$ cat config.mk
export PLATFORM = ihp-sg13g2
export DESIGN_NAME = vga_sync_decoder
export DESIGN_NICKNAME = d
export VERILOG_FILES = /design/src/rtl/vga_sync_decoder.sv
export SDC_FILE = /design/constraint.sdc
export NUM_CORES = 1
export LEC_CHECK = 0
export BUFFER_PORTS_ARGS = -buffer_cell sg13g2_buf_2
export CORE_MARGIN = 30
export CORE_UTILIZATION = 40
export CTS_CLUSTER_SIZE = 6
export DETAILED_ROUTE_END_ITERATION = 8
export HOLD_SLACK_MARGIN = 0.12
export PLACE_DENSITY = 0.7
export SLEW_MARGIN = 10
export SYNTH_ARGS = -nofsm -noshare
export SYNTH_HDL_FRONTEND = slang
export SYNTH_SLANG_ARGS = --single-unit
$ cat constraint.sdc
create_clock -name clk -period 1.45 [get_ports clk]
set_input_delay 0.0725 -clock clk [delete_from_list [all_inputs] [get_ports clk]]
set_output_delay 0.0725 -clock clk [all_outputs]
set_load 0.01 [all_outputs]
$ cat src/rtl/vga_sync_decoder.sv
// vga_sync_decoder: recovers pixel position, display enable and lock status from raw hsync/vsync.
// Lock needs two consecutive correct periods after a first, unevaluated edge.
module vga_sync_decoder #(
    parameter int H_SYNCPULSE = 96,
    parameter int H_BPORCH    = 48,
    parameter int H_DISPLAY   = 640,
    parameter int H_FPORCH    = 16,
    parameter int H_SYNC      = 800,
    parameter int V_SYNCPULSE = 2,
    parameter int V_BPORCH    = 33,
    parameter int V_DISPLAY   = 480,
    parameter int V_SYNC      = 525
) (
    input  logic        clk,
    input  logic        rst,
    input  logic        hsync,
    input  logic        vsync,
    output logic [10:0] hpos,
    output logic [9:0]  vpos,
    output logic [9:0]  px_x,
    output logic [8:0]  px_y,
    output logic        de,
    output logic        h_locked,
    output logic        v_locked,
    output logic [10:0] line_len,
    output logic        sync_err
);
    localparam int HA = H_SYNCPULSE + H_BPORCH;
    localparam int HE = HA + H_DISPLAY;
    localparam int VA = V_SYNCPULSE + V_BPORCH;
    localparam int VE = VA + V_DISPLAY;
    logic        h_d, v_d, h_first, v_first;
    logic [1:0]  h_match, v_match;
    logic [10:0] h_cnt;
    logic        h_rise, h_fall, v_rise, h_tmo, h_per_bad, v_per_bad, pw_bad;
    logic [11:0] h_per;
    logic [10:0] v_per, vpos_w;
    always_comb begin
        h_rise    = hsync & ~h_d;
        h_fall    = ~hsync & h_d;
        v_rise    = vsync & ~v_d;
        h_per     = {1'b0, hpos} + 12'd1;
        v_per     = {1'b0, vpos} + 11'd1;
        vpos_w    = {1'b0, vpos};
        h_tmo     = !h_rise && hpos == 11'd2047;
        h_per_bad = h_rise && !h_first && h_per != 12'(H_SYNC);
        v_per_bad = v_rise && !v_first && v_per != 11'(V_SYNC);
        pw_bad    = h_fall && h_cnt != 11'(H_SYNCPULSE);
        h_locked  = h_match == 2'd2;
        v_locked  = v_match == 2'd2 && h_locked;
        de        = h_locked && v_locked && hpos >= 11'(HA) && hpos < 11'(HE)
                    && vpos_w >= 11'(VA) && vpos_w < 11'(VE);
        px_x      = de ? 10'(hpos - 11'(HA)) : 10'd0;
        px_y      = de ? 9'(vpos_w - 11'(VA)) : 9'd0;
    end
    always_ff @(posedge clk) begin
        if (rst) begin
            h_d      <= 1'b0;
            v_d      <= 1'b0;
            h_cnt    <= '0;
            hpos     <= '0;
            vpos     <= '0;
            line_len <= '0;
            h_first  <= 1'b1;
            v_first  <= 1'b1;
            h_match  <= '0;
            v_match  <= '0;
            sync_err <= 1'b0;
        end else begin
            h_d      <= hsync;
            v_d      <= vsync;
            h_cnt    <= hsync ? (h_cnt == 11'd2047 ? h_cnt : h_cnt + 11'd1) : 11'd0;
            hpos     <= h_rise ? 11'd0 : (hpos == 11'd2047 ? hpos : hpos + 11'd1);
            if (h_rise)
                line_len <= h_per[11] ? 11'd2047 : h_per[10:0];
            h_first  <= h_rise ? 1'b0 : (h_tmo ? 1'b1 : h_first);
            // a missing hsync drops lock quietly: no period was ever measured
            if (h_rise && !h_first)
                h_match <= h_per_bad ? 2'd0 : (h_match == 2'd2 ? 2'd2 : h_match + 2'd1);
            else if (h_tmo)
                h_match <= 2'd0;
            // vsync rise wins over a coincident hsync rise
            vpos     <= v_rise ? 10'd0 : (h_rise && vpos != 10'd1023 ? vpos + 10'd1 : vpos);
            v_first  <= v_rise ? 1'b0 : v_first;
            if (!h_locked)
                v_match <= 2'd0;
            else if (v_rise && !v_first)
                v_match <= v_per_bad ? 2'd0 : (v_match == 2'd2 ? 2'd2 : v_match + 2'd1);
            sync_err <= pw_bad | h_per_bad | v_per_bad;
        end
    end
endmodule

==> flow_summary.yaml, run 1 <==
run_status:
  status: "complete, no violations"
clock_network:
  clkTransAtPathRegs_ns: 0.05
  cts_root_buffer: "buf_4"
  cts_tree: "built"
  cts-htree-levels: 3
  clockBufferDepth: 2
  cts_inserted_buffers: 9
  clk_latency_ns: 0.23
  cts_sinks: 52
synthesis:
  yosysTopAreaCellShare_pct: 49.1
  ys.warnings.count: 1
  ys_ff_latch: 52
  synth_area_mm2: 0.00519
  synth_cells: 324
  synthTopCellsByArea: "dfrbpq_1, nor2_1, nand2_1"
  yosysMostFrequentCell: "dfrbpq_1"
  synth_area_per_cell_um2: 16.0
  yosys.cell_types.count: 32
  seq_area_frac_synth_pct: 49.1
  ys.flop_type: "dfrbpq_1"
  synth_common_cells: "dfrbpq_1, nor2_1, nand2_1, a21oi_1, inv_1"
  yosys.area.top_type: "dfrbpq_1"
timing:
  slew_headroom_pct: 87.1
  fin_crit_ns: 1.44
  fmax_mhz: 694
  worst_pin_slew_ns: 0.325
  drv_slew: 0
  finClkSkew_ns: 0.00469
  final-setup-viol-count: 0
  drv_fanout: 0
  period_share_pct: 99.4
  rsz0062_at_grt: "true"
  fin_hold_ws_ns: 0.289
  hold_viol_final: 0
global_route:
  antenna_found_initial: 0
  grt_use_total_pct: 4.86
  overflow: 0
  grt_first_pass_wirelength_um: 17200
  first_global_vias: 2729
  grt_max_degree: 9
place:
  dp_hpwl_um: 8500
  place.gp.congestion: 0.536
  port_buffers: 58
  dp.cells: 446
  place_area_mm2: 0.00609
detailed_routing:
  top_layer_used: "Metal5"
  ant_nets: 0
  wl_metal4_um: 179
  wl_metal2_um: 5940
  wl_um: 10900
  routedWlPerCell_um: 22.7
  drt_iter0_markers: 117
  first_pass_iters: 4
  dr_wl_metal3_um: 4740
  drc: 0
  routed-via-count: 2634
  viasPerCell: 5.51
worst_setup_path:
  path_cells: "nor3_2 > and3_1 > a22oi_1 > or4_1 > buf_4 > buf_8 > a21oi_1 > buf_2"
  required_ns: 1.38
  critPathCaptureType: "primary output"
  critPathMaxStageDelay_ns: 0.22
  worstPathArrival_ns: 1.37
  crit_path_start_kind: "flop"
  path_max_fanout: 8
  crit_type: "reg -> out"
  slowest_stage: "or4_1"
pwr:
  powerDensity_mw_per_mm2: 402
  ir_worst_vdd_mv: 4.12
  power.leakage_nw: 419
run:
  drv_cap: 0
floorplanning:
  io_pins: 59
  nWellTaps: 0
  die_x_um: 174
  core-area_mm2: 0.0128
  die_area_mm2: 0.0302
  start_util_pct: 40.4
  die_h_um: 174
  rows: 30
finish:
  multi_input_area_mm2: 0.00242
  regArea_mm2: 0.00256
  fillers: 770
  insertedDiodeCount: 0
  fin_area_mm2: 0.00650
  post_layout_nonfiller_instances: 478
  layout-drive-gt1-share_pct: 20.7
  finalNetCount: 480
  area_delta_synth_final_pct: 25.4
hold_path:
  hp-class: "reg -> reg"
==> layout make-up <==
type                            count  share of cell area [%]
Clock buffer                        9                    2.01
Sequential cell                    52                    39.4
Timing Repair Buffer               98                    13.8
Clock inverter                      4                   0.335
Inverter                           18                    1.53
Multi-Input combinational cell    245                    37.2
Tie cell                           52                    5.80
==> what timing repair did <==
item                                    4_1_cts  5_1_grt
gates cloned                                  0        0
endpoints found under the setup margin       19       19
setup buffers                                12        3
pin swaps                                     8        7
gates resized for setup                      16        4
endpoints found under the hold margin         8        0
hold buffers                                  4        0
==> worst max-delay path, delay by kind of cell (launching register included) <==
family                 cells  cell delay (ns)
and+or+nand+nor            3             0.51
buffers and inverters      3             0.28
DFF                        1             0.19
AOI/OAI and AO/OA          2             0.16
==> placed cells by master, fill, tap and decap left out, types with 2 or more instances in the layout <==
cell	n
buf_2	59
tiehi	52
dfrbpq_1	45
nor2_1	36
nand2_1	34
buf_1	32
a21oi_1	25
inv_1	21
o21ai_1	16
nand3_1	13
nand2b_1	12
nor2_2	11
nor3_1	11
nand4_1	10
xnor2_1	10
buf_4	10
a21o_1	9
xor2_1	7
and4_1	7
and2_1	7
dfrbpq_2	7
nor2b_1	6
and3_1	5
nor4_1	5
dlygate4sd3_1	4
a22oi_1	3
or4_1	3
or2_1	3
and2_2	2
nor4_2	2
nor3_2	2
a21oi_2	2
buf_8	2
==> through the flow <==
stage | setup WS [ns] | setup TNS [ns] | power, mW | utilization, %
final | 0.00901 | 0 | 2.61 | 50.6
after global routing | -0.0732 | -0.758 | 2.70 | 50.6
after CTS | -0.0133 | -0.0393 | 2.64 | 50.4
after detailed placement | 0.0381 | 0 | 2.08 | 47.4
after global placement | 0.118 | 0 | 2.08 | 47.4
after floorplan | 0.251 | 0 | 2.05 | -
==> power by group <==
group          internal, mW  switching, mW
combinational        0.0357         0.0657
sequential             1.95        0.00864
clock                 0.237          0.312
total                  2.23          0.387
==> layer usage <==
| metal | track usage [%] | up-vias |
|---|---|---|
| Metal5 | 0 | - |
| Metal4 | 0 | 2 |
| Metal3 | 7.78 | 47 |
| Metal2 | 12.1 | 1179 |
| Metal1 | - | 1406 |
==> worst paths after layout <==
| kind | start | cells past startpoint | end | slack (ns) |
|---|---|---|---|---|
| max | vpos[7]$_SDFFE_PP0P_ | 8 | px_x[5] | 0.009 |
| min | line_len[1]$_SDFFE_PP0P_ | 2 | line_len[1]$_SDFFE_PP0P_ | 0.29 |
| max reg2reg | vpos[0]$_SDFFE_PP0P_ | 7 | vpos[8]$_SDFFE_PP0P_ | 0.08 |
| min reg2reg | line_len[1]$_SDFFE_PP0P_ | 2 | line_len[1]$_SDFFE_PP0P_ | 0.29 |
==> logic make-up (layout without fill, tap and decap cells) <==
group	Yosys count	count (layout)	synth area share, %
multiplexers	1	1	0.350
buffers and inverters	26	129	4.76
flip-flops	52	52	49.1
other	1	52	0.140
XOR/XNOR	17	17	4.76
AO/OA/AOI/OAI	55	55	10.4
AND/OR/NAND/NOR	172	172	30.5
==> state kept, by name, summed over array words and instances, names as in the netlist <==
register  count
hpos         11
sync_err      1
h_match       2
v_match       2
vpos         10
line_len     11
v_d           1
v_first       1
h_cnt        11
h_first       1
h_d           1
Power figures use the tool's default switching activity.
==> run 2, diff against run 1 <==
--- a/config.mk
+++ b/config.mk
@@ -5,13 +5,13 @@
 export SDC_FILE = /design/constraint.sdc
 export NUM_CORES = 1
 export LEC_CHECK = 0
-export BUFFER_PORTS_ARGS = -buffer_cell sg13g2_buf_2
 export CORE_MARGIN = 30
 export CORE_UTILIZATION = 40
 export CTS_CLUSTER_SIZE = 6
 export DETAILED_ROUTE_END_ITERATION = 8
+export DONT_BUFFER_PORTS = 1
 export HOLD_SLACK_MARGIN = 0.12
-export PLACE_DENSITY = 0.7
+export PLACE_DENSITY = 0.65
 export SLEW_MARGIN = 10
 export SYNTH_ARGS = -nofsm -noshare
 export SYNTH_HDL_FRONTEND = slang
==> run 2 against run 1 <==
Against the previous run: clock power up 3%; sequential share of layout area up 2.8 points; critical endpoint is now px_y[7]; via count down 5.9%; fmax up 0.23%.
==> flow_summary.yaml, run 2 (same netlist as run 1, synthesis figures left out) <==
finish:
  layout-drive-gt1-share_pct: 10.0
  area_delta_synth_final_pct: 16.9
  final_common_cell: "tiehi"
  largest_registers: "h_cnt: 11 flops, hpos: 11 flops, line_len: 11 flops"
  insertedDiodeCount: 0
  finalNetCount: 430
  fillers: 793
  fin_area_mm2: 0.00606
  post_layout_nonfiller_instances: 428
  mostFrequentLayoutCells: "tiehi, dfrbpq_1, buf_1"
pwr:
  ir_worst_vdd_mv: 4.52
  powerDensity_mw_per_mm2: 432
  power.leakage_nw: 441
place:
  dp_hpwl_um: 8640
  port_buffers: 0
  dp.cells: 398
  dp_slack_ns: 0.118
  place_area_mm2: 0.00564
  place.gp.congestion: 0.528
detailed_routing:
  drt_iter0_markers: 112
  ant_nets: 0
  viasPerCell: 5.79
  routedWlPerCell_um: 25.5
  wl_um: 10900
  routed-via-count: 2478
  first_pass_iters: 4
  drc: 0
clock_network:
  cts-htree-levels: 3
  cts_tree: "built"
  cts_sinks: 52
  cts_inserted_buffers: 9
  clkTransAtPathRegs_ns: 0.05
  clockBufferDepth: 2
  cts_root_buffer: "buf_4"
  clk_latency_ns: 0.23
timing:
  fmax_mhz: 696
  fin_ws_ns: 0.0124
  drv_fanout: 0
  drv_slew: 0
  rsz0062_at_grt: "true"
  period_share_pct: 99.1
  worst_pin_slew_ns: 0.366
  fin_crit_ns: 1.44
  hold_viol_final: 0
  final-setup-viol-count: 0
  finClkSkew_ns: 0.00791
  slew_headroom_pct: 85.4
global_route:
  grt_use_metal2_pct: 11.6
  antenna_found_initial: 0
  grt_use_metal4_pct: 0.0145
  grt_use_total_pct: 4.74
  grt_first_pass_wirelength_um: 16400
  overflow: 0
  first_global_vias: 2446
  grt_max_degree: 9
  global_route.usage.metal3_pct: 7.77
  grt.busiest_layer: "Metal2"
floorplanning:
  die_x_um: 174
  core-area_mm2: 0.0128
  start_util_pct: 40.4
  io_pins: 59
  die_h_um: 174
  die_area_mm2: 0.0302
  nWellTaps: 0
  rows: 30
worst_setup_path:
  path_max_fanout: 7
  required_ns: 1.38
  crit_path_start_kind: "flop"
  critPathCaptureType: "primary output"
  worstPathArrival_ns: 1.37
  crit_type: "reg -> out"
hold_path:
  hp-class: "in -> reg"
run:
  drv_cap: 0
run_status:
  status: "complete, no violations"
run 2: cell types whose count changed in the layout (fill, tap and decap cells not counted), sizes merged:
cell  before  now
buf      103   53
run 2: layout make-up:
class | instances | area (um2) | share of cell area (%)
Sequential cell | 52 | 2560 | 42.2
Multi-Input combinational cell | 245 | 2430 | 40.1
Timing Repair Buffer | 48 | 445 | 7.33
Tie cell | 52 | 377 | 6.22
Clock buffer | 9 | 131 | 2.15
Inverter | 18 | 99.8 | 1.65
Clock inverter | 4 | 21.8 | 0.359
run 2: metrics by stage:
stage                     power, mW  TNS, ns  util [%]  hold slack [ns]
after CTS                      2.64        0      46.1            0.277
final                          2.62        0      47.2            0.295
after global routing           2.71    -1.06      47.2            0.267
after floorplan                2.05        0         -            0.125
after global placement         2.07        0      43.9            0.131
after detailed placement       2.07        0      43.9            0.130
run 2: power by group:
part / internal [mW] / total, mW / switching, mW
logic: 0.0276 / 0.0917 / 0.0640
registers: 1.95 / 1.96 / 0.0101
clock network: 0.238 / 0.566 / 0.328
total: 2.22 / 2.62 / 0.402
run 2: final timing paths:
path / startpoint / end / slack [ns] / cells after the start
max: vpos[4]$_SDFFE_PP0P_ / px_y[7] / 0.01 / 8
min: vsync / v_d$_SDFF_PP0_ / 0.29 / 2
max reg2reg: vpos[0]$_SDFFE_PP0P_ / vpos[8]$_SDFFE_PP0P_ / 0.10 / 6
min reg2reg: h_cnt[0]$_SDFFE_PP0N_ / h_cnt[0]$_SDFFE_PP0N_ / 0.30 / 1
run 2: what timing repair did:
action	in CTS	in global routing
hold buffers	4	0
setup buffers	3	10
hold endpoints to repair	22	0
pin swaps	5	10
endpoints found under the setup margin	19	20
resized for setup	11	14
run 2: layer usage:
layer / routed length [um] / vias up
Metal2: 5910 / 1126
Metal5: 0 / -
Metal3: 4810 / 42
Metal1: - / 1310
Metal4: 191 / 0
run 2: worst max-delay path, cell delays in order (launching register included):
cell and delay (ns):
dfrbpq_1 0.22, buf_1 0.14, inv_1 0.07, nand4_1 0.06, a22oi_1 0.08, or4_1 0.27
buf_8 0.12, buf_8 0.08, nor2_2 0.09
==> run 3, diff against run 2 <==
--- a/config.mk
+++ b/config.mk
@@ -5,6 +5,7 @@
 export SDC_FILE = /design/constraint.sdc
 export NUM_CORES = 1
 export LEC_CHECK = 0
+export CORE_ASPECT_RATIO = 0.8
 export CORE_MARGIN = 30
 export CORE_UTILIZATION = 40
 export CTS_CLUSTER_SIZE = 6
==> run 3 against run 2 <==
Against the previous run: total power decreased by 0.43%; clock power decreased by 2%; combinational power increased by 1%; sequential cell count unchanged; highest routed layer unchanged.
==> flow_summary.yaml, run 3 (same netlist as run 1, synthesis figures left out) <==
run_status:
  status: "complete, no violations"
floorplanning:
  rows: 26
  start_util_pct: 41.7
  die_h_um: 162
  die_area_mm2: 0.0303
  die_x_um: 187
  io_pins: 59
  core-area_mm2: 0.0125
  nWellTaps: 0
timing:
  drv_slew: 0
  drv_fanout: 0
  rsz0062_at_grt: "true"
  hold_viol_final: 0
  period_share_pct: 93.1
  final-setup-viol-count: 0
  fin_ws_ns: 0.0998
  fmax_mhz: 741
  finClkSkew_ns: 0.00562
  worst_pin_slew_ns: 0.370
  fin_crit_ns: 1.35
  slew_headroom_pct: 85.2
hold_path:
  hp-class: "reg -> reg"
  min_path_cells: 1
worst_setup_path:
  cp_num_buf_inv: 2
  crit_family: "simple AND/OR/NAND/NOR gates"
  crit_type: "reg -> out"
  critPathMaxStageDelay_ns: 0.23
  critPathCaptureType: "primary output"
  path_max_fanout: 6
  rr_worst_depth: 5
  path_cells: "or3_1 > nor2_2 > o21ai_1 > or4_1 > buf_4 > nor3_2 > buf_2"
  required_ns: 1.38
  crit_path_start_kind: "flop"
  worstPathArrival_ns: 1.28
  slowest_stage: "dfrbpq_2"
  crit_cells: 7
global_route:
  grt_first_pass_wirelength_um: 16300
  antenna_found_initial: 0
  grt_max_degree: 9
  first_global_vias: 2434
  overflow: 0
  grt_use_total_pct: 4.71
finish:
  fin_util_pct: 48.4
  fillers: 739
  mostFrequentLayoutCells: "tiehi, dfrbpq_1, buf_1"
  final_common_cell: "tiehi"
  insertedDiodeCount: 0
  area_delta_synth_final_pct: 16.2
  largest_registers: "h_cnt: 11 flops, hpos: 11 flops, line_len: 11 flops"
  finalNetCount: 426
  layout-drive-gt1-share_pct: 10.6
  post_layout_nonfiller_instances: 424
clock_network:
  clockBufferDepth: 2
  cts_inserted_buffers: 9
  cts-htree-levels: 3
  cts_root_buffer: "buf_4"
  cts_sinks: 52
  clk_latency_ns: 0.24
  cts_tree: "built"
  clkTransAtPathRegs_ns: 0.05
pwr:
  power_frac_clock_pct: 21.2
  powerDensity_mw_per_mm2: 433
  p_comb_share_pct: 3.6
  seq_power_share_pct: 75.3
  ir_worst_vdd_mv: 5.01
  switching_share_pct: 15.0
  p_sw_uw: 390
  power.leakage_nw: 424
  intPower_mw: 2.22
detailed_routing:
  drt_iter0_markers: 60
  viasPerCell: 5.67
  ant_nets: 0
  first_pass_iters: 4
  wl_um: 10700
  routedWlPerCell_um: 25.2
  routed-via-count: 2405
  drc: 0
place:
  dp_hpwl_um: 8650
  place.gp.congestion: 0.508
  dp.cells: 399
  dp_slack_ns: 0.166
  port_buffers: 0
run:
  drv_cap: 0
[run 3: cell count changes in the layout (fill, tap and decap cells not counted)]
cell and change:
inv_1 +1, and2_2 +1, buf_1 -1, a21oi_1 -2, nor2_2 +2, dlygate4sd3_1 -1
inv_2 -1, buf_2 -1, nor2_1 -2, and2_1 -1, a21oi_2 +2, buf_8 -1
[run 3: final timing paths]
path | slack [ns] | from | endpoint
hold / removal | 0.30 | h_cnt[0]$_SDFFE_PP0N_ | h_cnt[0]$_SDFFE_PP0N_
setup reg to reg | 0.14 | hpos[3]$_SDFFE_PP0N_ | h_match[1]$_SDFFE_PP0P_
setup / recovery | 0.1 | hpos[5]$_SDFFE_PP0N_ | px_x[7]
hold reg to reg | 0.30 | h_cnt[0]$_SDFFE_PP0N_ | h_cnt[0]$_SDFFE_PP0N_
[run 3: routing by layer]
layer / up-vias / routed length [um] / GRT usage (%)
Metal1: 1296 / - / -
Metal2: 1091 / 5720 / 11.2
Metal3: 18 / 4850 / 8.00
Metal4: 0 / 93 / 0
Metal5: - / 0 / 0
[run 3: power by group through the flow]
| stage | combinational, mW | clock, mW | sequential [mW] |
|---|---|---|---|
| after detailed placement | 0.0816 | 0 | 1.99 |
| after CTS | 0.0898 | 0.575 | 1.96 |
| after global routing | 0.107 | 0.623 | 1.96 |
| after floorplan | 0.0627 | 0 | 1.99 |
| final | 0.0930 | 0.553 | 1.96 |
| after global placement | 0.0810 | 0 | 1.99 |
[run 3: layout make-up]
class                           instances  area [um2]  share of cell area (%)
Inverter                               18        98.0                    1.63
Sequential cell                        52        2560                    42.4
Tie cell                               52         377                    6.26
Clock buffer                            9         131                    2.17
Multi-Input combinational cell        245        2450                    40.7
Clock inverter                          4        21.8                   0.361
Timing Repair Buffer                   44         388                    6.44
[run 3: timing repair]
item,CTS,global route
setup buffers,2,7
endpoints found under the hold margin,20,0
pin swaps,2,12
setup endpoints to repair,19,19
gates resized for setup,8,13
hold buffers,3,0
[run 3: through the flow]
step	TNS, ns	power, mW	hold slack [ns]	area [um2]
after floorplan	0	2.05	0.125	5560
after global placement	0	2.07	0.131	5660
after detailed placement	0	2.07	0.133	5660
after CTS	-0.0157	2.63	0.307	5910
after global routing	-0.0684	2.69	0.300	6030
final	0	2.61	0.303	6030
